This run uses the IHP SG13G2 PDK with a modified .lib file. The gates' delay, capacitance and power values were changed, so the results differ from those of the original IHP SG13G2. The other PDK files (.lef, .gds, wire RC) are unchanged.

### config.mk
export PLATFORM = ihp-sg13g2
export DESIGN_NAME = decode_stage_flat
export DESIGN_NICKNAME = d
export VERILOG_FILES = /design/src/rtl/decode_stage_if.sv /design/src/rtl/decode_stage.sv /design/src/flat_wrapper.sv
export SDC_FILE = /design/constraint.sdc
export NUM_CORES = 1
export LEC_CHECK = 0
export ABC_AREA = 1
export BUFFER_PORTS_ARGS = -buffer_cell sg13g2_buf_2
export CORE_MARGIN = 35
export CORE_UTILIZATION = 45
export CTS_CLUSTER_DIAMETER = 80
export CTS_CLUSTER_SIZE = 7
export DETAILED_ROUTE_END_ITERATION = 10
export LIB_FILES = /design/modified/sg13g2_stdcell_typ_1p20V_25C.lib
export PLACE_DENSITY_LB_ADDON = 0.2
export SLEW_MARGIN = 20
export SYNTH_ARGS = -nofsm -noshare
export SYNTH_HDL_FRONTEND = slang
export SYNTH_SLANG_ARGS = --single-unit
### constraint.sdc
create_clock -name clk -period 0.9 [get_ports clk]
set_input_delay 0.045 -clock clk [delete_from_list [all_inputs] [get_ports clk]]
set_output_delay 0.045 -clock clk [all_outputs]
set_load 0.01 [all_outputs]
### src/rtl/decode_stage_if.sv
// Fetch-to-decode and decode-to-issue handshake bundle for decode_stage.
// master drives instructions in and accepts bundles; slave is the decode stage.
interface decode_stage_if #(
    parameter int unsigned XLEN = 32
);
    logic            in_valid;
    logic            in_ready;
    logic [31:0]     in_instr;
    logic [XLEN-1:0] in_pc;

    logic            out_valid;
    logic            out_ready;
    logic [XLEN-1:0] out_pc;
    logic [6:0]      out_opcode;
    logic [4:0]      out_rd;
    logic [4:0]      out_rs1;
    logic [4:0]      out_rs2;
    logic [2:0]      out_funct3;
    logic [6:0]      out_funct7;
    logic [XLEN-1:0] out_imm;
    logic [5:0]      out_class;
    logic            out_illegal;

    modport master (
        output in_valid, in_instr, in_pc, out_ready,
        input  in_ready, out_valid, out_pc, out_opcode, out_rd, out_rs1, out_rs2,
               out_funct3, out_funct7, out_imm, out_class, out_illegal
    );

    modport slave (
        input  in_valid, in_instr, in_pc, out_ready,
        output in_ready, out_valid, out_pc, out_opcode, out_rd, out_rs1, out_rs2,
               out_funct3, out_funct7, out_imm, out_class, out_illegal
    );
endinterface

### src/rtl/decode_stage.sv
// RV32I decode stage: DEPTH-entry input queue feeding a registered decoded-bundle output.
// Optional illegal-instruction flagging is enabled with DECODE_ILLEGAL_CHECK_EN.
module decode_stage #(
    parameter int unsigned XLEN  = 32,
    parameter int unsigned DEPTH = 2
) (
    input  logic          clk,
    input  logic          rst_n,
    input  logic          flush,
    decode_stage_if.slave bus
);
    localparam int unsigned PTR_W = $clog2(DEPTH);
    localparam int unsigned CNT_W = $clog2(DEPTH + 1);

    logic [31:0]     mem_instr_q [DEPTH];
    logic [31:0]     mem_instr_d [DEPTH];
    logic [XLEN-1:0] mem_pc_q    [DEPTH];
    logic [XLEN-1:0] mem_pc_d    [DEPTH];
    logic [PTR_W-1:0] wr_ptr_q, wr_ptr_d, rd_ptr_q, rd_ptr_d;
    logic [CNT_W-1:0] count_q, count_d;
    logic             in_ready_q, in_ready_d;

    logic            out_valid_q, out_valid_d;
    logic [XLEN-1:0] out_pc_q, out_pc_d, out_imm_q, out_imm_d;
    logic [6:0]      out_opcode_q, out_opcode_d, out_funct7_q, out_funct7_d;
    logic [4:0]      out_rd_q, out_rd_d, out_rs1_q, out_rs1_d, out_rs2_q, out_rs2_d;
    logic [2:0]      out_funct3_q, out_funct3_d;
    logic [5:0]      out_class_q, out_class_d;
    logic            out_illegal_q, out_illegal_d;

    logic            in_fire, q_empty, load_out, push, pop;
    logic [31:0]     src_instr;
    logic [XLEN-1:0] src_pc;

    // Handshake resolution; the input bypasses the queue only when it is empty.
    always_comb begin
        in_fire   = bus.in_valid && in_ready_q && !flush;
        q_empty   = (count_q == '0);
        load_out  = (!out_valid_q || bus.out_ready) && (!q_empty || in_fire) && !flush;
        pop       = load_out && !q_empty;
        push      = in_fire && !(load_out && q_empty);
        src_instr = q_empty ? bus.in_instr : mem_instr_q[rd_ptr_q];
        src_pc    = q_empty ? bus.in_pc    : mem_pc_q[rd_ptr_q];
    end

    logic        is_r, is_i, is_s, is_b, is_u, is_j;
    logic [4:0]  op5;
    logic [31:0] imm32;
    logic        dec_illegal;

    always_comb begin
        op5  = src_instr[6:2];
        is_r = (src_instr[1:0] == 2'b11) && (op5 == 5'b01100);
        is_i = (src_instr[1:0] == 2'b11) && ((op5 == 5'b00100) || (op5 == 5'b00000) ||
               (op5 == 5'b11001) || (op5 == 5'b00011) || (op5 == 5'b11100));
        is_s = (src_instr[1:0] == 2'b11) && (op5 == 5'b01000);
        is_b = (src_instr[1:0] == 2'b11) && (op5 == 5'b11000);
        is_u = (src_instr[1:0] == 2'b11) && ((op5 == 5'b01101) || (op5 == 5'b00101));
        is_j = (src_instr[1:0] == 2'b11) && (op5 == 5'b11011);

        imm32 = '0;
        if (is_i) imm32 = {{20{src_instr[31]}}, src_instr[31:20]};
        if (is_s) imm32 = {{20{src_instr[31]}}, src_instr[31:25], src_instr[11:7]};
        if (is_b) imm32 = {{19{src_instr[31]}}, src_instr[31], src_instr[7],
                           src_instr[30:25], src_instr[11:8], 1'b0};
        if (is_u) imm32 = {src_instr[31:12], 12'b0};
        if (is_j) imm32 = {{11{src_instr[31]}}, src_instr[31], src_instr[19:12],
                           src_instr[20], src_instr[30:21], 1'b0};
    end

`ifdef DECODE_ILLEGAL_CHECK_EN
    logic [2:0] chk_f3;
    logic [6:0] chk_f7;

    always_comb begin
        chk_f3      = src_instr[14:12];
        chk_f7      = src_instr[31:25];
        dec_illegal = !(is_r || is_i || is_s || is_b || is_u || is_j);
        if (is_r && !((chk_f7 == 7'b0000000) ||
                      ((chk_f7 == 7'b0100000) && ((chk_f3 == 3'b000) || (chk_f3 == 3'b101)))))
            dec_illegal = 1'b1;
        if (is_i && (op5 == 5'b00000) &&
            ((chk_f3 == 3'b011) || (chk_f3 == 3'b110) || (chk_f3 == 3'b111)))
            dec_illegal = 1'b1;
        if (is_s && (chk_f3 > 3'b010)) dec_illegal = 1'b1;
        if (is_b && ((chk_f3 == 3'b010) || (chk_f3 == 3'b011))) dec_illegal = 1'b1;
        if (is_i && (op5 == 5'b11001) && (chk_f3 != 3'b000)) dec_illegal = 1'b1;
    end
`else
    assign dec_illegal = 1'b0;
`endif

    // Next-state for queue, pointers and the output bundle register.
    always_comb begin
        mem_instr_d   = mem_instr_q;
        mem_pc_d      = mem_pc_q;
        wr_ptr_d      = wr_ptr_q;
        rd_ptr_d      = rd_ptr_q;
        count_d       = count_q;
        out_valid_d   = out_valid_q;
        out_pc_d      = out_pc_q;
        out_opcode_d  = out_opcode_q;
        out_rd_d      = out_rd_q;
        out_rs1_d     = out_rs1_q;
        out_rs2_d     = out_rs2_q;
        out_funct3_d  = out_funct3_q;
        out_funct7_d  = out_funct7_q;
        out_imm_d     = out_imm_q;
        out_class_d   = out_class_q;
        out_illegal_d = out_illegal_q;

        if (push) begin
            mem_instr_d[wr_ptr_q] = bus.in_instr;
            mem_pc_d[wr_ptr_q]    = bus.in_pc;
            wr_ptr_d              = wr_ptr_q + PTR_W'(1);
        end
        if (pop) rd_ptr_d = rd_ptr_q + PTR_W'(1);
        if (push && !pop)      count_d = count_q + CNT_W'(1);
        else if (pop && !push) count_d = count_q - CNT_W'(1);

        if (load_out) begin
            out_valid_d   = 1'b1;
            out_pc_d      = src_pc;
            out_opcode_d  = src_instr[6:0];
            out_rd_d      = (is_r || is_i || is_u || is_j) ? src_instr[11:7] : 5'd0;
            out_rs1_d     = (is_r || is_i || is_s || is_b) ? src_instr[19:15] : 5'd0;
            out_rs2_d     = (is_r || is_s || is_b) ? src_instr[24:20] : 5'd0;
            out_funct3_d  = (is_r || is_i || is_s || is_b) ? src_instr[14:12] : 3'd0;
            out_funct7_d  = is_r ? src_instr[31:25] : 7'd0;
            out_imm_d     = XLEN'(signed'(imm32));
            out_class_d   = {is_r, is_i, is_s, is_b, is_u, is_j};
            out_illegal_d = dec_illegal;
        end else if (bus.out_ready) begin
            out_valid_d = 1'b0;
        end

        if (flush) begin
            wr_ptr_d    = '0;
            rd_ptr_d    = '0;
            count_d     = '0;
            out_valid_d = 1'b0;
        end
        in_ready_d = (count_d < CNT_W'(DEPTH));
    end

    always_ff @(posedge clk or negedge rst_n) begin
        if (!rst_n) begin
            mem_instr_q   <= '{default: '0};
            mem_pc_q      <= '{default: '0};
            wr_ptr_q      <= '0;
            rd_ptr_q      <= '0;
            count_q       <= '0;
            in_ready_q    <= 1'b0;
            out_valid_q   <= 1'b0;
            out_pc_q      <= '0;
            out_opcode_q  <= '0;
            out_rd_q      <= '0;
            out_rs1_q     <= '0;
            out_rs2_q     <= '0;
            out_funct3_q  <= '0;
            out_funct7_q  <= '0;
            out_imm_q     <= '0;
            out_class_q   <= '0;
            out_illegal_q <= 1'b0;
        end else begin
            mem_instr_q   <= mem_instr_d;
            mem_pc_q      <= mem_pc_d;
            wr_ptr_q      <= wr_ptr_d;
            rd_ptr_q      <= rd_ptr_d;
            count_q       <= count_d;
            in_ready_q    <= in_ready_d;
            out_valid_q   <= out_valid_d;
            out_pc_q      <= out_pc_d;
            out_opcode_q  <= out_opcode_d;
            out_rd_q      <= out_rd_d;
            out_rs1_q     <= out_rs1_d;
            out_rs2_q     <= out_rs2_d;
            out_funct3_q  <= out_funct3_d;
            out_funct7_q  <= out_funct7_d;
            out_imm_q     <= out_imm_d;
            out_class_q   <= out_class_d;
            out_illegal_q <= out_illegal_d;
        end
    end

    assign bus.in_ready    = in_ready_q;
    assign bus.out_valid   = out_valid_q;
    assign bus.out_pc      = out_pc_q;
    assign bus.out_opcode  = out_opcode_q;
    assign bus.out_rd      = out_rd_q;
    assign bus.out_rs1     = out_rs1_q;
    assign bus.out_rs2     = out_rs2_q;
    assign bus.out_funct3  = out_funct3_q;
    assign bus.out_funct7  = out_funct7_q;
    assign bus.out_imm     = out_imm_q;
    assign bus.out_class   = out_class_q;
    assign bus.out_illegal = out_illegal_q;
endmodule
### src/flat_wrapper.sv
// flat-port wrapper written by rule: the top's interface ports become plain ports
module decode_stage_flat 
#(
    parameter int unsigned XLEN  = 32,
    parameter int unsigned DEPTH = 2
)
  (clk, rst_n, flush, bus_in_valid, bus_in_instr, bus_in_pc, bus_out_ready, bus_in_ready, bus_out_valid, bus_out_pc, bus_out_opcode, bus_out_rd, bus_out_rs1, bus_out_rs2, bus_out_funct3, bus_out_funct7, bus_out_imm, bus_out_class, bus_out_illegal);
  decode_stage_if #(.XLEN(XLEN)) bus_i ();
  input  logic clk;
  input  logic rst_n;
  input  logic flush;
  input wire logic [$bits(bus_i.in_valid)-1:0] bus_in_valid;
  input wire logic [$bits(bus_i.in_instr)-1:0] bus_in_instr;
  input wire logic [$bits(bus_i.in_pc)-1:0] bus_in_pc;
  input wire logic [$bits(bus_i.out_ready)-1:0] bus_out_ready;
  output wire logic [$bits(bus_i.in_ready)-1:0] bus_in_ready;
  output wire logic [$bits(bus_i.out_valid)-1:0] bus_out_valid;
  output wire logic [$bits(bus_i.out_pc)-1:0] bus_out_pc;
  output wire logic [$bits(bus_i.out_opcode)-1:0] bus_out_opcode;
  output wire logic [$bits(bus_i.out_rd)-1:0] bus_out_rd;
  output wire logic [$bits(bus_i.out_rs1)-1:0] bus_out_rs1;
  output wire logic [$bits(bus_i.out_rs2)-1:0] bus_out_rs2;
  output wire logic [$bits(bus_i.out_funct3)-1:0] bus_out_funct3;
  output wire logic [$bits(bus_i.out_funct7)-1:0] bus_out_funct7;
  output wire logic [$bits(bus_i.out_imm)-1:0] bus_out_imm;
  output wire logic [$bits(bus_i.out_class)-1:0] bus_out_class;
  output wire logic [$bits(bus_i.out_illegal)-1:0] bus_out_illegal;
  assign bus_i.in_valid = bus_in_valid;
  assign bus_i.in_instr = bus_in_instr;
  assign bus_i.in_pc = bus_in_pc;
  assign bus_i.out_ready = bus_out_ready;
  assign bus_in_ready = bus_i.in_ready;
  assign bus_out_valid = bus_i.out_valid;
  assign bus_out_pc = bus_i.out_pc;
  assign bus_out_opcode = bus_i.out_opcode;
  assign bus_out_rd = bus_i.out_rd;
  assign bus_out_rs1 = bus_i.out_rs1;
  assign bus_out_rs2 = bus_i.out_rs2;
  assign bus_out_funct3 = bus_i.out_funct3;
  assign bus_out_funct7 = bus_i.out_funct7;
  assign bus_out_imm = bus_i.out_imm;
  assign bus_out_class = bus_i.out_class;
  assign bus_out_illegal = bus_i.out_illegal;
  decode_stage #(.XLEN(XLEN), .DEPTH(DEPTH)) u_core (.clk(clk), .rst_n(rst_n), .flush(flush), .bus(bus_i));
endmodule
### ihp-sg13g2_excerpts/config.mk
# Excerpt of ihp-sg13g2/config.mk
# The design's config.mk overrides what is set with ?=.
export DONT_USE_CELLS += \
sg13g2_lgcp_1 \
sg13g2_sighold \
sg13g2_slgcp_1 \
sg13g2_dfrbp_2
export CORE_MARGIN ?= 17.5
export PLACE_DENSITY ?= 0.65
export MIN_ROUTING_LAYER    ?= Metal2
export MAX_ROUTING_LAYER    ?= Metal5
### ihp-sg13g2_excerpts/tech.lef
# Excerpt of ihp-sg13g2/lef/sg13g2_tech.lef
LAYER Metal2
  TYPE ROUTING ;
  DIRECTION VERTICAL ;
  PITCH 0.48 ;
  WIDTH 0.20 ;
END Metal2
LAYER Metal3
  TYPE ROUTING ;
  DIRECTION HORIZONTAL ;
  PITCH 0.42 ;
  WIDTH 0.20 ;
END Metal3
LAYER Metal4
  TYPE ROUTING ;
  DIRECTION VERTICAL ;
  PITCH 0.48 ;
  WIDTH 0.20 ;
END Metal4
LAYER Metal5
  TYPE ROUTING ;
  DIRECTION HORIZONTAL ;
  PITCH 0.42 ;
  WIDTH 0.20 ;
END Metal5
# Excerpt of ihp-sg13g2/lef/sg13g2_stdcell.lef
SITE CoreSite
  CLASS CORE ;
  SIZE 0.48 BY 3.78 ;
END CoreSite
### ihp-sg13g2_excerpts/setRC.tcl
# Excerpt of ihp-sg13g2/setRC.tcl
# kohm/um and pF/um, for estimates until the routed wires are extracted.
set_layer_rc -layer Metal2 -resistance 2.53519E-03 -capacitance 1.69121E-04
set_layer_rc -layer Metal3 -resistance 1.54329E-03 -capacitance 1.82832E-04
set_layer_rc -layer Metal4 -resistance 6.31424E-04 -capacitance 1.66454E-04
set_layer_rc -layer Metal5 -resistance 6.84051E-04 -capacitance 8.57431E-05
set_wire_rc -signal -resistance 2.07259E-03 -capacitance 1.73072E-04
set_wire_rc -clock -resistance 2.48603E-03 -capacitance 1.44812E-04
### ihp-sg13g2_excerpts/modified/cells.lib
/* modified .lib: these are not the original PDK's values */
/* Excerpt of the modified library that the flow read. Cells: for some kinds of gate, the type with
   the most total area after synthesis of the first run. Some cells of the worst setup path after
   layout of the first run are included. Delay tables are given for some arcs of that path, cut to
   the rows and columns near its slews and loads. Where several tables fit an arc's edges, the
   slowest sets its delay; tables that set no delay on this path are left out. The other tables are
   samples, cut to their first index points. Other cells, attributes and tables are omitted. */
/* /design/modified/sg13g2_stdcell_typ_1p20V_25C.lib (modified) */
library (sg13g2_stdcell_typ_1p20V_25C) {
  delay_model : table_lookup;
  capacitive_load_unit (1,pf);
  leakage_power_unit : "1pW";
  time_unit : "1ns";
  voltage_unit : "1V";
  input_threshold_pct_fall : 50;
  input_threshold_pct_rise : 50;
  nom_voltage : 1.2;
  output_threshold_pct_fall : 50;
  output_threshold_pct_rise : 50;
  slew_lower_threshold_pct_fall : 20;
  slew_lower_threshold_pct_rise : 20;
  slew_upper_threshold_pct_fall : 80;
  slew_upper_threshold_pct_rise : 80;
  power_lut_template (POWER_7x7ds1) {
    variable_1 : input_transition_time;
    variable_2 : total_output_net_capacitance;
  }
  lu_table_template (TIMING_DELAY_7x7ds1) {
    variable_1 : input_net_transition;
    variable_2 : total_output_net_capacitance;
  }
  power_lut_template (passive_POWER_7x1ds1) {
    variable_1 : input_transition_time;
  }
  cell (sg13g2_a21oi_1) {
    area : 9.072;
    cell_leakage_power : 148.82;
    pin (Y) {
      direction : "output";
      function : "!((A1*A2)+B1)";
    }
    pin (A1) {
      direction : "input";
      capacitance : 0.00328517;
    }
    pin (A2) {
      direction : "input";
      capacitance : 0.00332394;
    }
    pin (B1) {
      direction : "input";
      capacitance : 0.00313734;
    }
  }
  cell (sg13g2_a21oi_2) {
    area : 14.5152;
    pin (Y) {
      direction : "output";
      function : "!((A1*A2)+B1)";
      timing () {
        related_pin : "A1";
        timing_sense : negative_unate;
        timing_type : combinational;
        cell_rise (TIMING_DELAY_7x7ds1) {
          index_1 ("0.0186, 0.0966");
          index_2 ("0.001, 0.0468");
          values ( \
            "0.0226253, 0.0946156", \
            "0.0356679, 0.111773" \
          );
        }
      }
      timing () {
        related_pin : "B1";
        timing_sense : negative_unate;
        timing_type : combinational;
        when : "(A1 * !A2)";
        cell_fall (TIMING_DELAY_7x7ds1) {
          index_1 ("0.0186, 0.0966");
          index_2 ("0.001, 0.0468");
          values ( \
            "0.0106215, 0.0391722", \
            "0.0209151, 0.0635936" \
          );
        }
      }
    }
    pin (A1) {
      direction : "input";
      capacitance : 0.00633621;
    }
    pin (A2) {
      direction : "input";
      capacitance : 0.00662751;
    }
    pin (B1) {
      direction : "input";
      capacitance : 0.00614772;
    }
  }
  cell (sg13g2_and2_1) {
    area : 9.072;
    cell_leakage_power : 249.074;
    pin (X) {
      direction : "output";
      function : "(A*B)";
      timing () {
        related_pin : "A";
        timing_sense : positive_unate;
        timing_type : combinational;
        cell_rise (TIMING_DELAY_7x7ds1) {
          index_1 ("0.0186, 0.0966, 0.174");
          index_2 ("0.001, 0.0234");
          values ( \
            "0.0424304, 0.0864525", \
            "0.0630318, 0.107677", \
            "0.076551, 0.121725" \
          );
        }
      }
    }
    pin (A) {
      direction : "input";
      capacitance : 0.00294937;
    }
    pin (B) {
      direction : "input";
      capacitance : 0.0029419;
    }
  }
  cell (sg13g2_buf_1) {
    area : 7.2576;
    cell_leakage_power : 164.372;
    pin (X) {
      direction : "output";
      function : "A";
    }
    pin (A) {
      direction : "input";
      capacitance : 0.00255763;
    }
  }
  cell (sg13g2_buf_2) {
    area : 9.072;
    pin (X) {
      direction : "output";
      function : "A";
      timing () {
        related_pin : "A";
        timing_sense : positive_unate;
        timing_type : combinational;
        cell_rise (TIMING_DELAY_7x7ds1) {
          index_1 ("0.0186, 0.0966");
          index_2 ("0.001, 0.0468");
          values ( \
            "0.0420512, 0.0946515", \
            "0.0701313, 0.123542" \
          );
        }
      }
    }
    pin (A) {
      direction : "input";
      capacitance : 0.00295976;
    }
  }
  cell (sg13g2_dfrbpq_1) {
    area : 48.9888;
    cell_leakage_power : 1235.45;
    pin (Q) {
      direction : "output";
      function : "IQ";
    }
    pin (CLK) {
      direction : "input";
      capacitance : 0.00387755;
      internal_power () {
        rise_power (passive_POWER_7x1ds1) {
          index_1 ("0.0186, 0.0966");
          values ( \
            "0.0123724, 0.0119398" \
          );
        }
      }
    }
    pin (D) {
      direction : "input";
      capacitance : 0.00198747;
    }
    pin (RESET_B) {
      direction : "input";
      capacitance : 0.00712132;
    }
    ff (IQ,IQN) {
      clear : "RESET_B'";
      clocked_on : "CLK";
      next_state : "D";
    }
  }
  cell (sg13g2_dfrbpq_2) {
    area : 50.8032;
    pin (Q) {
      direction : "output";
      function : "IQ";
      timing () {
        related_pin : "CLK";
        timing_sense : non_unate;
        timing_type : rising_edge;
        cell_fall (TIMING_DELAY_7x7ds1) {
          index_1 ("0.0186, 0.0966");
          index_2 ("0.001, 0.0468");
          values ( \
            "0.121761, 0.167293", \
            "0.149192, 0.194672" \
          );
        }
      }
    }
    pin (CLK) {
      direction : "input";
      capacitance : 0.00389068;
    }
    pin (D) {
      direction : "input";
      capacitance : 0.00199259;
    }
    pin (RESET_B) {
      direction : "input";
      capacitance : 0.00718301;
    }
    ff (IQ,IQN) {
      clear : "RESET_B'";
      clocked_on : "CLK";
      next_state : "D";
    }
  }
  cell (sg13g2_inv_1) {
    area : 5.4432;
    cell_leakage_power : 81.2741;
    pin (Y) {
      direction : "output";
      function : "!(A)";
      timing () {
        related_pin : "A";
        timing_sense : negative_unate;
        timing_type : combinational;
        cell_rise (TIMING_DELAY_7x7ds1) {
          index_1 ("0.0186, 0.0966");
          index_2 ("0.001, 0.0234, 0.039");
          values ( \
            "0.0148066, 0.0611258, 0.0922586", \
            "0.02868, 0.0917129, 0.124086" \
          );
        }
      }
    }
    pin (A) {
      direction : "input";
      capacitance : 0.00329757;
    }
  }
  cell (sg13g2_mux2_1) {
    area : 18.144;
    cell_leakage_power : 325.167;
    pin (X) {
      direction : "output";
      function : "(!S*A0)+(S*A1)";
      timing () {
        related_pin : "A0";
        timing_sense : positive_unate;
        timing_type : combinational;
        cell_rise (TIMING_DELAY_7x7ds1) {
          index_1 ("0.0186, 0.0966");
          index_2 ("0.001, 0.0234, 0.039");
          values ( \
            "0.0474351, 0.0898365, 0.116489", \
            "0.068758, 0.111359, 0.138069" \
          );
        }
      }
    }
    pin (A0) {
      direction : "input";
      capacitance : 0.00278055;
    }
    pin (A1) {
      direction : "input";
      capacitance : 0.00288461;
    }
    pin (S) {
      direction : "input";
      capacitance : 0.00505031;
    }
  }
  cell (sg13g2_nand2_1) {
    area : 7.2576;
    cell_leakage_power : 108.869;
    pin (Y) {
      direction : "output";
      function : "!(A*B)";
      timing () {
        related_pin : "A";
        timing_sense : negative_unate;
        timing_type : combinational;
        cell_rise (TIMING_DELAY_7x7ds1) {
          index_1 ("0.0186, 0.0966");
          index_2 ("0.001, 0.0234");
          values ( \
            "0.013858, 0.0529848", \
            "0.0266604, 0.0790029" \
          );
        }
      }
      internal_power () {
        related_pin : "B";
        rise_power (POWER_7x7ds1) {
          index_1 ("0.0186, 0.0966, 0.174");
          index_2 ("0.001, 0.0234");
          values ( \
            "0.0020716, 0.00222829", \
            "0.00190959, 0.00208372", \
            "0.00203314, 0.00201823" \
          );
        }
      }
    }
    pin (A) {
      direction : "input";
      capacitance : 0.00430004;
    }
    pin (B) {
      direction : "input";
      capacitance : 0.0044374;
    }
  }
  cell (sg13g2_nor2_1) {
    area : 7.2576;
    cell_leakage_power : 122.727;
    pin (Y) {
      direction : "output";
      function : "!(A+B)";
    }
    pin (A) {
      direction : "input";
      capacitance : 0.003588;
    }
    pin (B) {
      direction : "input";
      capacitance : 0.00344449;
    }
  }
  cell (sg13g2_nor2_2) {
    area : 10.8864;
    pin (Y) {
      direction : "output";
      function : "!(A+B)";
      timing () {
        related_pin : "B";
        timing_sense : negative_unate;
        timing_type : combinational;
        cell_rise (TIMING_DELAY_7x7ds1) {
          index_1 ("0.0186, 0.0966");
          index_2 ("0.0234, 0.039, 0.0648");
          values ( \
            "0.0844196, 0.123229, 0.186797", \
            "0.113256, 0.152936, 0.21695" \
          );
        }
      }
    }
    pin (A) {
      direction : "input";
      capacitance : 0.00684792;
    }
    pin (B) {
      direction : "input";
      capacitance : 0.0066131;
    }
  }
  cell (sg13g2_o21ai_1) {
    area : 9.072;
    cell_leakage_power : 196.292;
    pin (Y) {
      direction : "output";
      function : "!((A1+A2)*B1)";
      timing () {
        related_pin : "A1";
        timing_sense : negative_unate;
        timing_type : combinational;
        cell_rise (TIMING_DELAY_7x7ds1) {
          index_1 ("0.0186, 0.0966");
          index_2 ("0.001, 0.0234");
          values ( \
            "0.0487943, 0.163248", \
            "0.0696043, 0.186903" \
          );
        }
      }
      internal_power () {
        related_pin : "B1";
        rise_power (POWER_7x7ds1) {
          index_1 ("0.0186, 0.0966");
          index_2 ("0.001, 0.0234, 0.039");
          values ( \
            "0.00286539, 0.00373432, 0.00372142", \
            "0.0026059, 0.00333497, 0.00340091" \
          );
        }
      }
    }
    pin (A1) {
      direction : "input";
      capacitance : 0.00512476;
    }
    pin (A2) {
      direction : "input";
      capacitance : 0.00507771;
    }
    pin (B1) {
      direction : "input";
      capacitance : 0.00487864;
    }
  }
  cell (sg13g2_tielo) {
    area : 7.2576;
    cell_leakage_power : 113.961;
    pin (L_LO) {
      direction : "output";
      function : "0";
    }
  }
}
# results with the modified .lib
**The excerpt's cells in the synthesized netlist of the first run**

Cells by type:

| cell type | number | total area (µm²) |
|---|---|---|
| dfrbpq_1 | 236 | 11,561.4 |
| nand2_1 | 305 | 2,213.6 |
| o21ai_1 | 194 | 1,760.0 |
| a21oi_1 | 82 | 743.9 |
| mux2_1 | 34 | 616.9 |
| inv_1 | 92 | 500.8 |
| nor2_1 | 54 | 391.9 |
| buf_1 | 49 | 355.6 |
| buf_2 | 20 | 181.4 |
| and2_1 | 9 | 81.6 |
| nor2_2 | 6 | 65.3 |
| a21oi_2 | 4 | 58.1 |
| tielo | 1 | 7.3 |
| other types (10) | 93 | 1,085.7 |
| total | 1,179 | 19,623.4 |

**Cell delays on the worst setup path of the routed design of the first run**

With extracted wires. A load is pins plus wire; the timer also models wire resistance, so a delay can differ from the table's value at that load.

- Path type: register -> register
- Clock arrival at the launching flip-flop: 0.2290 ns

Arcs:

| cell type | pins | transitions | wire delay to the input (ns) | input transition (ns) | fanout | load (pF) | cell delay (ns) |
|---|---|---|---|---|---|---|---|
| dfrbpq_2 | CLK->Q | rise->fall | 0.0000 | 0.0195 | 3 | 0.0191 | 0.1400 |
| nor2_2 | A->Y | fall->rise | 0.0002 | 0.0306 | 4 | 0.0237 | 0.0948 |
| buf_2 | A->X | rise->rise | 0.0003 | 0.0951 | 1 | 0.0075 | 0.0771 |
| a21oi_2 | B1->Y | rise->fall | 0.0000 | 0.0225 | 1 | 0.0071 | 0.0150 |
| a21oi_2 | A1->Y | fall->rise | 0.0000 | 0.0227 | 3 | 0.0243 | 0.0598 |
| nand3_1 | A->Y | rise->fall | 0.0006 | 0.0651 | 3 | 0.0163 | 0.0956 |
| buf_1 | A->X | fall->fall | 0.0002 | 0.0954 | 1 | 0.0075 | 0.0761 |
| nor2_2 | B->Y | fall->rise | 0.0000 | 0.0257 | 3 | 0.0262 | 0.0938 |
| buf_1 | A->X | rise->rise | 0.0003 | 0.1034 | 1 | 0.0079 | 0.0789 |
| nor2_2 | B->Y | rise->fall | 0.0001 | 0.0325 | 1 | 0.0129 | 0.0337 |
| nand2_2 | B->Y | fall->rise | 0.0002 | 0.0272 | 5 | 0.0462 | 0.0568 |
| nand2_2 | A->Y | rise->fall | 0.0010 | 0.0637 | 1 | 0.0103 | 0.0382 |
| nand2_1 | A->Y | fall->rise | 0.0002 | 0.0299 | 1 | 0.0046 | 0.0222 |

- Data arrival time: 1.1142 ns
- Data required time: 1.0465 ns
- Path slack: -0.0678 ns

# results with the modified .lib
==> metrics, run 1 <==
outcome finished with violations; violated checks negative setup slack; all-layer global routing usage 0.0743; initial standard-cell utilization of the core 0.462; Die Y-Extent about 280 um; Worst Setup Path Type reg2reg; destination of the worst register-to-register timing path u_core.bus.out_rd[0]; cells on worst reg2reg path 12; Num CTS Buffers 44; synth-to-layout area growth 49.8%; dpl cells 1501; vias after detailed routing ~10000; clock network latency to the later pin of the worst-skew pair approximately 0.23 ns; overall power after layout about 46 mW; Final GP Congestion 0.521; detailed-routing wirelength on Metal2 26100 um; buffer type at the clock tree root buf_8; total wirelength of the detailed-routed design 47800 um; reported max-cap violation count 0; critical path launch point type flip-flop; startpoint of the most critical hold path bus_in_valid; via count of the first global-routing pass 9849; Max clock buf depth 3; leakage power of the design 2070 nW; number of warnings reported in the yosys synthesis log 1; data arrival time at the worst-slack endpoint approximately 1.1 ns; synthesized instance count 1179; CP max FO 5; Post-synth top cells nand2_1 (305), dfrbpq_1 (236), o21ai_1 (194), inv_1 (92), a21oi_1 (82); clock tree sinks approximately 240; antenna violations before repair 0; number of tap cells inserted 0; hold path cells 4; commonest register cell after synthesis dfrbpq_1; Port Buf Inserts between 150 and 200; most area-hungry cell type in the Yosys netlist dfrbpq_1; clock tree from TritonCTS done; maximum frequency from static timing analysis roughly 1000 MHz; Worst Skew 0.00558 ns; ANT nets after route 0; global-route wire length before repair slightly below 70000 um; number of standard cells in the layout, taps in and fillers out about 1700; cell with the most instances after synthesis nand2_1; final critical-path share of the clock period 1.08; Final Critical Period just under 1 ns; DP Wirelength approximately 35000 um; clock transition time at the flip-flop clock pins of the worst setup and hold paths approximately 0.02 ns; average via count per standard cell 5.82; final critical-path setup slack -0.0678 ns; wire length on Metal3 20800 um; post-synthesis average cell area 16.6 um^2; worst hold slack around 0.028 ns; final instance area between 0.02 and 0.03 mm^2; max-fanout violation count 0; number of synthesized register bits around 240; Max transition margin 0.909; die width ~280 um; sort of element at the end of the critical path flip-flop; Syn Nets 1248; drt initial violations a little over 500; count of standard-cell rows 54; standard cell area after detailed placement between 0.02 and 0.025 mm^2; overall overflow remaining after global route 0; startpoint of the most critical register-to-register path u_core.count_q[0]; class of the most critical hold timing path in2reg; slack of the worst reg-to-reg path -0.07 ns; number of unique standard cell types used by synthesis 23; final count of hold timing violations 0; Max rail drop VDD 53800 uV; P per Cell Area approximately 1600 mW/mm^2; WL Metal4 between 900 and 1000 um; total I/O pin count 174; Area contributors post-synth dfrbpq_1 (59%), nand2_1 (11%), o21ai_1 (9.0%); final routed DRC violation total 0; Total Die Area just under 0.08 mm^2; final cell utilization of the core 0.691; sequential-to-total area share from yosys stat 0.589; final count of pins violating max slew 0; number of endpoints failing setup at the final stage 55; Worst EP required about 1.1 ns; antenna cell count 0; final net count ~1700; First-pass DRT Iterations 4; endpoint of the worst hold path u_core.wr_ptr_q; share of Yosys cell area claimed by the top area cell type 0.589; largest net degree at the start of global routing 9; core region area 0.0425 mm^2; WL/cell around 28 um; number of H-tree levels 3; Post-Synthesis Cell Area around 0.020 mm^2; fraction of layout cells with a size suffix above 1 0.358; unrepaired setup endpoints after global routing yes; transition time at the pin with the least slew margin between 0.2 and 0.25 ns
-- state kept, by name (all words and copies together) (netlist names) --
name	flops
u_core.bus.out_funct7	7
u_core.bus.out_rs2	5
u_core.rd_ptr_q	1
u_core.bus.out_opcode	7
u_core.bus.out_rs1	5
u_core.bus.in_ready	1
u_core.count_q	2
u_core.bus.out_class	6
u_core.mem_pc_q	64
u_core.bus.out_funct3	3
u_core.wr_ptr_q	1
u_core.bus.out_pc	32
u_core.bus.out_imm	32
u_core.bus.out_rd	5
u_core.mem_instr_q	64
u_core.bus.out_valid	1
-- layout make-up --
cell class                 instances  area (um^2)
inverter                          95          553
timing repair buffer             524         7560
tie                                1         7.26
fill                            1904        13100
clock buffer                      60         2180
sequential                       236        11600
multi-input combinational        772         7520
-- cell usage in the layout (no fill, tap or decap), types with 10 or more instances in the layout --
| cell type | Yosys | routed |
|---|---|---|
| nand3_1 | 13 | 13 |
| a22oi_1 | 30 | 30 |
| buf_2 | 20 | 224 |
| buf_8 | 6 | 70 |
| a21oi_2 | 4 | 17 |
| a21o_1 | 10 | 10 |
| a21oi_1 | 82 | 69 |
| buf_1 | 49 | 123 |
| buf_4 | 0 | 17 |
| o21ai_1 | 194 | 194 |
| dlygate4sd3_1 | 0 | 65 |
| nor2_2 | 6 | 43 |
| mux2_1 | 34 | 34 |
| nor2_1 | 54 | 17 |
| buf_16 | 0 | 85 |
| dfrbpq_1 | 236 | 233 |
| inv_1 | 92 | 85 |
| nand2_2 | 9 | 132 |
| nand2_1 | 305 | 182 |
| a221oi_1 | 10 | 10 |
-- report_power, final --
group / internal [mW] / switching, mW / total [mW]
logic: 4.49 / 2.95 / 7.45
registers: 19.5 / 1.15 / 20.6
clock network: 14.3 / 4.09 / 18.4
-- cells by family after synthesis --
| logic type | count (synthesis) | share of synthesized area |
|---|---|---|
| AND/OR/NAND/NOR | 408 | 0.157 |
| AO/OA/AOI/OAI | 330 | 0.161 |
| flip-flops | 236 | 0.589 |
| buffers and inverters | 170 | 0.0612 |
| multiplexers | 34 | 0.0314 |
| other | 1 | 0.000370 |
-- worst max-delay path by stage --
stage                            startpoint                      to  slack [ns]
after floorplan           u_core.count_q[1]  u_core.bus.out_imm[24]       -0.03
after global placement      u_core.rd_ptr_q  u_core.bus.out_imm[29]       -0.07
after detailed placement  u_core.count_q[1]   u_core.bus.out_imm[0]       -0.09
after CTS                 u_core.count_q[0]   u_core.bus.out_rs2[2]       -0.05
after global routing      u_core.count_q[0]    u_core.bus.out_rd[0]       -0.13
final                     u_core.count_q[0]    u_core.bus.out_rd[0]       -0.07
-- critical path: stages, from the launching register on --
cell and delay (ns):
dfrbpq_2 0.14, nor2_2 0.09, buf_2 0.08, a21oi_2 0.02, a21oi_2 0.06, nand3_1 0.10, buf_1 0.08, nor2_2 0.09
buf_1 0.08, nor2_2 0.03, nand2_2 0.06, nand2_2 0.04, nand2_1 0.02
-- per-layer routing --
layer | global-route usage | part of all wire | vias up
Metal1 | - | - | 5098
Metal2 | 0.181 | 0.54 | 4551
Metal3 | 0.121 | 0.43 | 176
Metal4 | 0 | 0.020 | 0
Metal5 | 0 | 0 | -
-- stage by stage --
| step | setup TNS [ns] | setup WS [ns] |
|---|---|---|
| after floorplan | -0.280 | -0.0286 |
| after global placement | -3.66 | -0.0676 |
| after detailed placement | -4.97 | -0.0950 |
| after CTS | -1.10 | -0.0542 |
| after global routing | -7.91 | -0.130 |
| final | -2.09 | -0.0678 |
-- what timing repair did --
item,4_1_cts,5_1_grt
gates resized for setup,62,295
setup endpoints to repair,99,199
setup buffers,7,58
pin swaps,8,36
hold buffers,65,0
hold endpoints to repair,129,0
(Power assumes the default switching activity.)
==> run 2: changes to the inputs <==
- BUFFER_PORTS_ARGS: -buffer_cell sg13g2_buf_2 -> unset
- CORE_UTILIZATION: 45 -> 56
- DONT_BUFFER_PORTS: unset -> 1
# results with the modified .lib
==> metrics, run 2 (synthesis gave the netlist of run 1 again) <==
Num CTS Buffers 43; sort of element at the end of the critical path flip-flop; slack of the worst reg-to-reg path -0.03 ns; Register Area approximately 0.012 mm^2; final critical-path setup slack -0.0271 ns; Worst EP required ~1.0 ns; drt initial violations 569; final critical-path share of the clock period 1.03; initial standard-cell utilization of the core 0.579; GR Util Metal2 0.219; P per Cell Area 1740 mW/mm^2; clock tree from TritonCTS done; dpl cells around 1300; ANT nets after route 0; First-pass DRT Iterations 5; antenna cell count 0; data arrival time at the worst-slack endpoint around 1.1 ns; final cell utilization of the core 0.737; filler cell count approximately 1400; critical path launch point type flip-flop; overall overflow remaining after global route 0; maximum frequency from static timing analysis 1080 MHz; CP max FO 8; most used routing layer Metal2; number of standard cells in the layout, taps in and fillers out roughly 1400; die width between 200 and 300 um; reported max-cap violation count 0; most frequent cells in the layout nand2_1 (292), dfrbpq_1 (233), o21ai_1 (194), buf_1 (104), inv_1 (88); registers with the highest flip-flop counts u_core.mem_instr_q x64, u_core.mem_pc_q x64; number of H-tree levels 3; count of standard-cell rows between 40 and 50; via count of the first global-routing pass roughly 9100; Worst Skew between 0.004 and 0.005 ns; number of endpoints failing setup at the final stage 36; global-route wire length before repair roughly 66000 um; WL Metal4 about 1400 um; number of tap cells inserted 0; fraction of layout cells with a size suffix above 1 0.156; total I/O pin count between 150 and 200; synth-to-layout area growth 27.3%; max-fanout violation count 0; cells on worst reg2reg path 14; Metal3 capacity usage during global routing 0.129; antenna violations before repair 0; average via count per standard cell 6.24; final routed DRC violation total 0; Max clock buf depth 3; final count of pins violating max slew 0; core region area around 0.034 mm^2; clock transition time at the flip-flop clock pins of the worst setup and hold paths roughly 0.020 ns; clock tree sinks 236; buffer type at the clock tree root buf_8; Worst Setup Path Type reg2reg; unrepaired setup endpoints after global routing yes; final net count 1496; leakage power of the design around 1400 nW; detailed-routing wirelength on Metal2 approximately 24000 um; DP Wirelength ~32000 um; Final Critical Period about 0.93 ns; outcome finished with violations; final count of hold timing violations 29; Max rail drop VDD 24300 uV; wire length on Metal3 18300 um; Total Die Area between 0.06 and 0.07 mm^2; all-layer global routing usage 0.0854; class of the most critical hold timing path in2async; transition time at the pin with the least slew margin about 0.33 ns; overall power after layout ~43 mW; Port Buf Inserts 0; largest net degree at the start of global routing 237; violated checks negative hold slack, negative setup slack; worst hold slack -0.0733 ns; Max transition margin 0.867; total wirelength of the detailed-routed design between 40000 and 50000 um; Final GP Congestion around 0.54; Multi-input gate area around 0.0070 mm^2; vias after detailed routing 8979; most common cell after layout, fill and taps aside nand2_1; worst slack, placed -0.137 ns; Die Y-Extent roughly 260 um; clock network latency to the later pin of the worst-skew pair around 0.22 ns; Metal4 Use GR 0.00292; WL/cell approximately 30 um
-- run 2: cell count changes in the layout (fill, tap and decap cells not counted), sizes merged --
cell and delta:
buf -251, dlygate4sd3 +2
-- run 2: through the flow --
stage               setup TNS [ns]  area (um^2)  hold slack, ns
floorplan                   -0.280        19600           0.106
global route                 -6.16        25000         0.00134
finish                      -0.500        25000         -0.0733
CTS                         -0.101        24800         0.00436
detailed placement           -4.17        21300           0.121
global placement            -0.900        21300           0.113
-- run 2: final cells by class --
type	instances	area share
sequential	236	0.463
multi-input combinational	772	0.280
timing repair buffer	278	0.152
clock buffer	57	0.0841
inverter	95	0.0212
tie	1	0.000291
-- run 2: worst max-delay path, cell delays in order (launching register included) --
cell,delay (ns)
dfrbpq_2,0.14
nor2_2,0.08
buf_2,0.10
buf_1,0.06
a21oi_2,0.03
buf_2,0.07
inv_1,0.03
nand2_1,0.04
a21oi_2,0.04
a21oi_2,0.03
buf_8,0.07
nand2_1,0.03
nand2_2,0.04
buf_8,0.07
nand2_1,0.02
-- run 2: per-layer routing --
metal / part of all wire / up-vias
Metal1: - / 4590
Metal3: 0.42 / 202
Metal4: 0.033 / 0
Metal5: 0 / -
Metal2: 0.55 / 4187
-- run 2: path summary, 6_finish.rpt --
check | from | endpoint
worst max register to register | u_core.count_q[0] | u_core.bus.out_imm[18]
worst max-delay path | u_core.count_q[0] | u_core.bus.out_imm[18]
worst min register to register | u_core.mem_pc_q[14] | u_core.mem_pc_q[14]
max in group asynchronous | rst_n | u_core.bus.out_pc[26]
min in group clk | bus_in_instr[25] | u_core.bus.out_funct7[0]
worst min-delay path | rst_n | u_core.bus.out_funct3[1]
-- run 2: report_power, final --
group	internal [mW]	switching, mW	total, mW
sequential	19.5	1.21	20.7
clock	13.8	3.91	17.7
combinational	2.83	2.20	5.03
-- run 2: what timing repair did --
| action | 4_1_cts | 5_1_grt |
|---|---|---|
| hold buffers | 67 | 0 |
| endpoints found under the setup margin | 169 | 165 |
| setup buffers | 12 | 4 |
| resized for setup | 48 | 23 |
| pin swaps | 17 | 8 |
| hold endpoints to repair | 180 | 0 |
==> run 3: changes to the inputs <==
- TNS_END_PERCENT: unset -> 50
# results with the modified .lib
==> metrics, run 3 (synthesis gave the netlist of run 1 again) <==
final critical-path setup slack -0.0270 ns; max-fanout violation count 0; Port Buf Inserts 0; standard cell area after detailed placement around 0.021 mm^2; P per Cell Area 1740 mW/mm^2; Total Negative Setup Slacks -0.513 ns; DP Wirelength about 32000 um; detailed-routing wirelength on Metal2 ~24000 um; most frequent cells in the layout nand2_1 (292), dfrbpq_1 (233), o21ai_1 (194), buf_1 (104), inv_1 (88); core region area roughly 0.034 mm^2; dpl cells around 1300; die width ~260 um; final routed DRC violation total 0; global-route wire length before repair about 66000 um; largest net degree at the start of global routing 237; data arrival time at the worst-slack endpoint around 1.1 ns; number of standard cells in the layout, taps in and fillers out 1439; all-layer global routing usage 0.0854; top layer reached by signal wires Metal4; Final Critical Period just over 0.9 ns; antenna cell count 0; via count of the first global-routing pass 9122; switching power share of the total 0.169; Num CTS Buffers 43; initial standard-cell utilization of the core 0.579; worst hold slack -0.0728 ns; overall overflow remaining after global route 0; Max rail drop VDD 24200 uV; clock group share of total power 0.407; Worst Skew 0.00454 ns; number of tap cells inserted 0; average via count per standard cell ~6.3; wire length on Metal3 between 15000 and 20000 um; unrepaired setup endpoints after global routing yes; number of H-tree levels 3; critical path launch point type flip-flop; count of standard-cell rows between 40 and 50; clock tree from TritonCTS done; final count of hold timing violations 25; final count of pins violating max slew 0; vias after detailed routing approximately 9000; part of the power in combinational logic 0.116; registers with the highest flip-flop counts u_core.mem_instr_q x64, u_core.mem_pc_q x64; sort of element at the end of the critical path flip-flop; class of the most critical hold timing path in2async; Final GP Congestion 0.542; final instance area 0.0250 mm^2; worst slack, placed -0.137 ns; Die Y-Extent ~260 um; synth-to-layout area growth 27.2%; transition time at the pin with the least slew margin between 0.3 and 0.4 ns; violated checks negative hold slack, negative setup slack; most common cell after layout, fill and taps aside nand2_1; antenna violations before repair 0; final net count about 1500; clock transition time at the flip-flop clock pins of the worst setup and hold paths around 0.020 ns; Worst Setup Path Type reg2reg; reported max-cap violation count 0; total I/O pin count around 170; CP max FO 8; WL/cell between 30 and 40 um; number of endpoints failing setup at the final stage 38; total wirelength of the detailed-routed design ~44000 um; WL Metal4 around 1300 um; fraction of layout cells with a size suffix above 1 0.156; overall power after layout roughly 43 mW; drt initial violations between 500 and 600; clock network latency to the later pin of the worst-skew pair approximately 0.22 ns; Switching Power approximately 7.3 mW; First-pass DRT Iterations 5; Max clock buf depth 3; outcome finished with violations; ANT nets after route 0; final critical-path share of the clock period 1.03; maximum frequency from static timing analysis 1080 MHz; Total Die Area 0.0662 mm^2; Worst EP required 1.04 ns; internal power component between 30 and 40 mW; leakage power of the design ~1400 nW; Max transition margin 0.859; fraction of power consumed by sequential logic 0.477; buffer type at the clock tree root buf_8; clock tree sinks approximately 240
run 3: layer usage:
metal   GRT usage  vias to the layer above
Metal5          0                        -
Metal4    0.00292                        0
Metal3      0.129                      199
Metal2      0.219                     4206
Metal1          -                     4589
run 3: path summary, 6_finish.rpt:
path / start / end / slack (ns) / depth (start not counted)
worst max-delay path: u_core.count_q[0] / u_core.bus.out_imm[12] / -0.03 / 14
min in group clk: bus_in_instr[25] / u_core.bus.out_funct7[0] / 0.01 / 2
worst max register to register: u_core.count_q[0] / u_core.bus.out_imm[12] / -0.03 / 14
max in group asynchronous: rst_n / u_core.bus.out_pc[26] / 0.74 / 0
worst min-delay path: rst_n / u_core.bus.out_funct3[1] / -0.07 / 0
worst min register to register: u_core.mem_pc_q[14] / u_core.mem_pc_q[14] / 0.21 / 2
run 3: layout make-up:
type / instances / area (um^2)
Sequential cell: 236 / 11600
Fill cell: 1449 / 8910
Multi-Input combinational cell: 772 / 6980
Timing Repair Buffer: 278 / 3780
Clock buffer: 57 / 2100
Inverter: 95 / 530
Tie cell: 1 / 7.26
run 3: repair_timing:
item                                    in CTS  in global routing
resized for setup                           48                 22
gates cloned                                 0                  0
hold buffers                                67                  0
endpoints found under the setup margin     169                165
setup buffers                               12                  4
endpoints found under the hold margin      180                  0
pin swaps                                   17                  8
run 3: power by group through the flow:
stage | registers, mW | clock network (mW) | logic [mW]
5_1_grt | 20.9 | 18.1 | 5.46
6_report | 20.7 | 17.7 | 5.02
2_1_floorplan | 20.4 | 0 | 3.28
4_1_cts | 20.8 | 17.7 | 4.94
3_5_place_dp | 20.8 | 0 | 4.42
3_3_place_gp | 20.8 | 0 | 4.29
run 3: stage by stage:
stage          utilization  hold slack, ns
2_1_floorplan            -           0.106
3_3_place_gp         0.629           0.113
3_5_place_dp         0.630           0.121
4_1_cts              0.733         0.00436
5_1_grt              0.737         0.00134
6_report             0.737         -0.0728
run 3: critical path, cell delays in order, from the launching register on:
cell	delay, ns
dfrbpq_2	0.14
nor2_2	0.08
buf_2	0.10
buf_1	0.06
a21oi_2	0.03
buf_2	0.07
inv_1	0.03
nand2_1	0.04
a21oi_2	0.04
a21oi_2	0.03
buf_8	0.07
nand2_1	0.03
nand2_2	0.04
buf_8	0.07
nand2_1	0.02
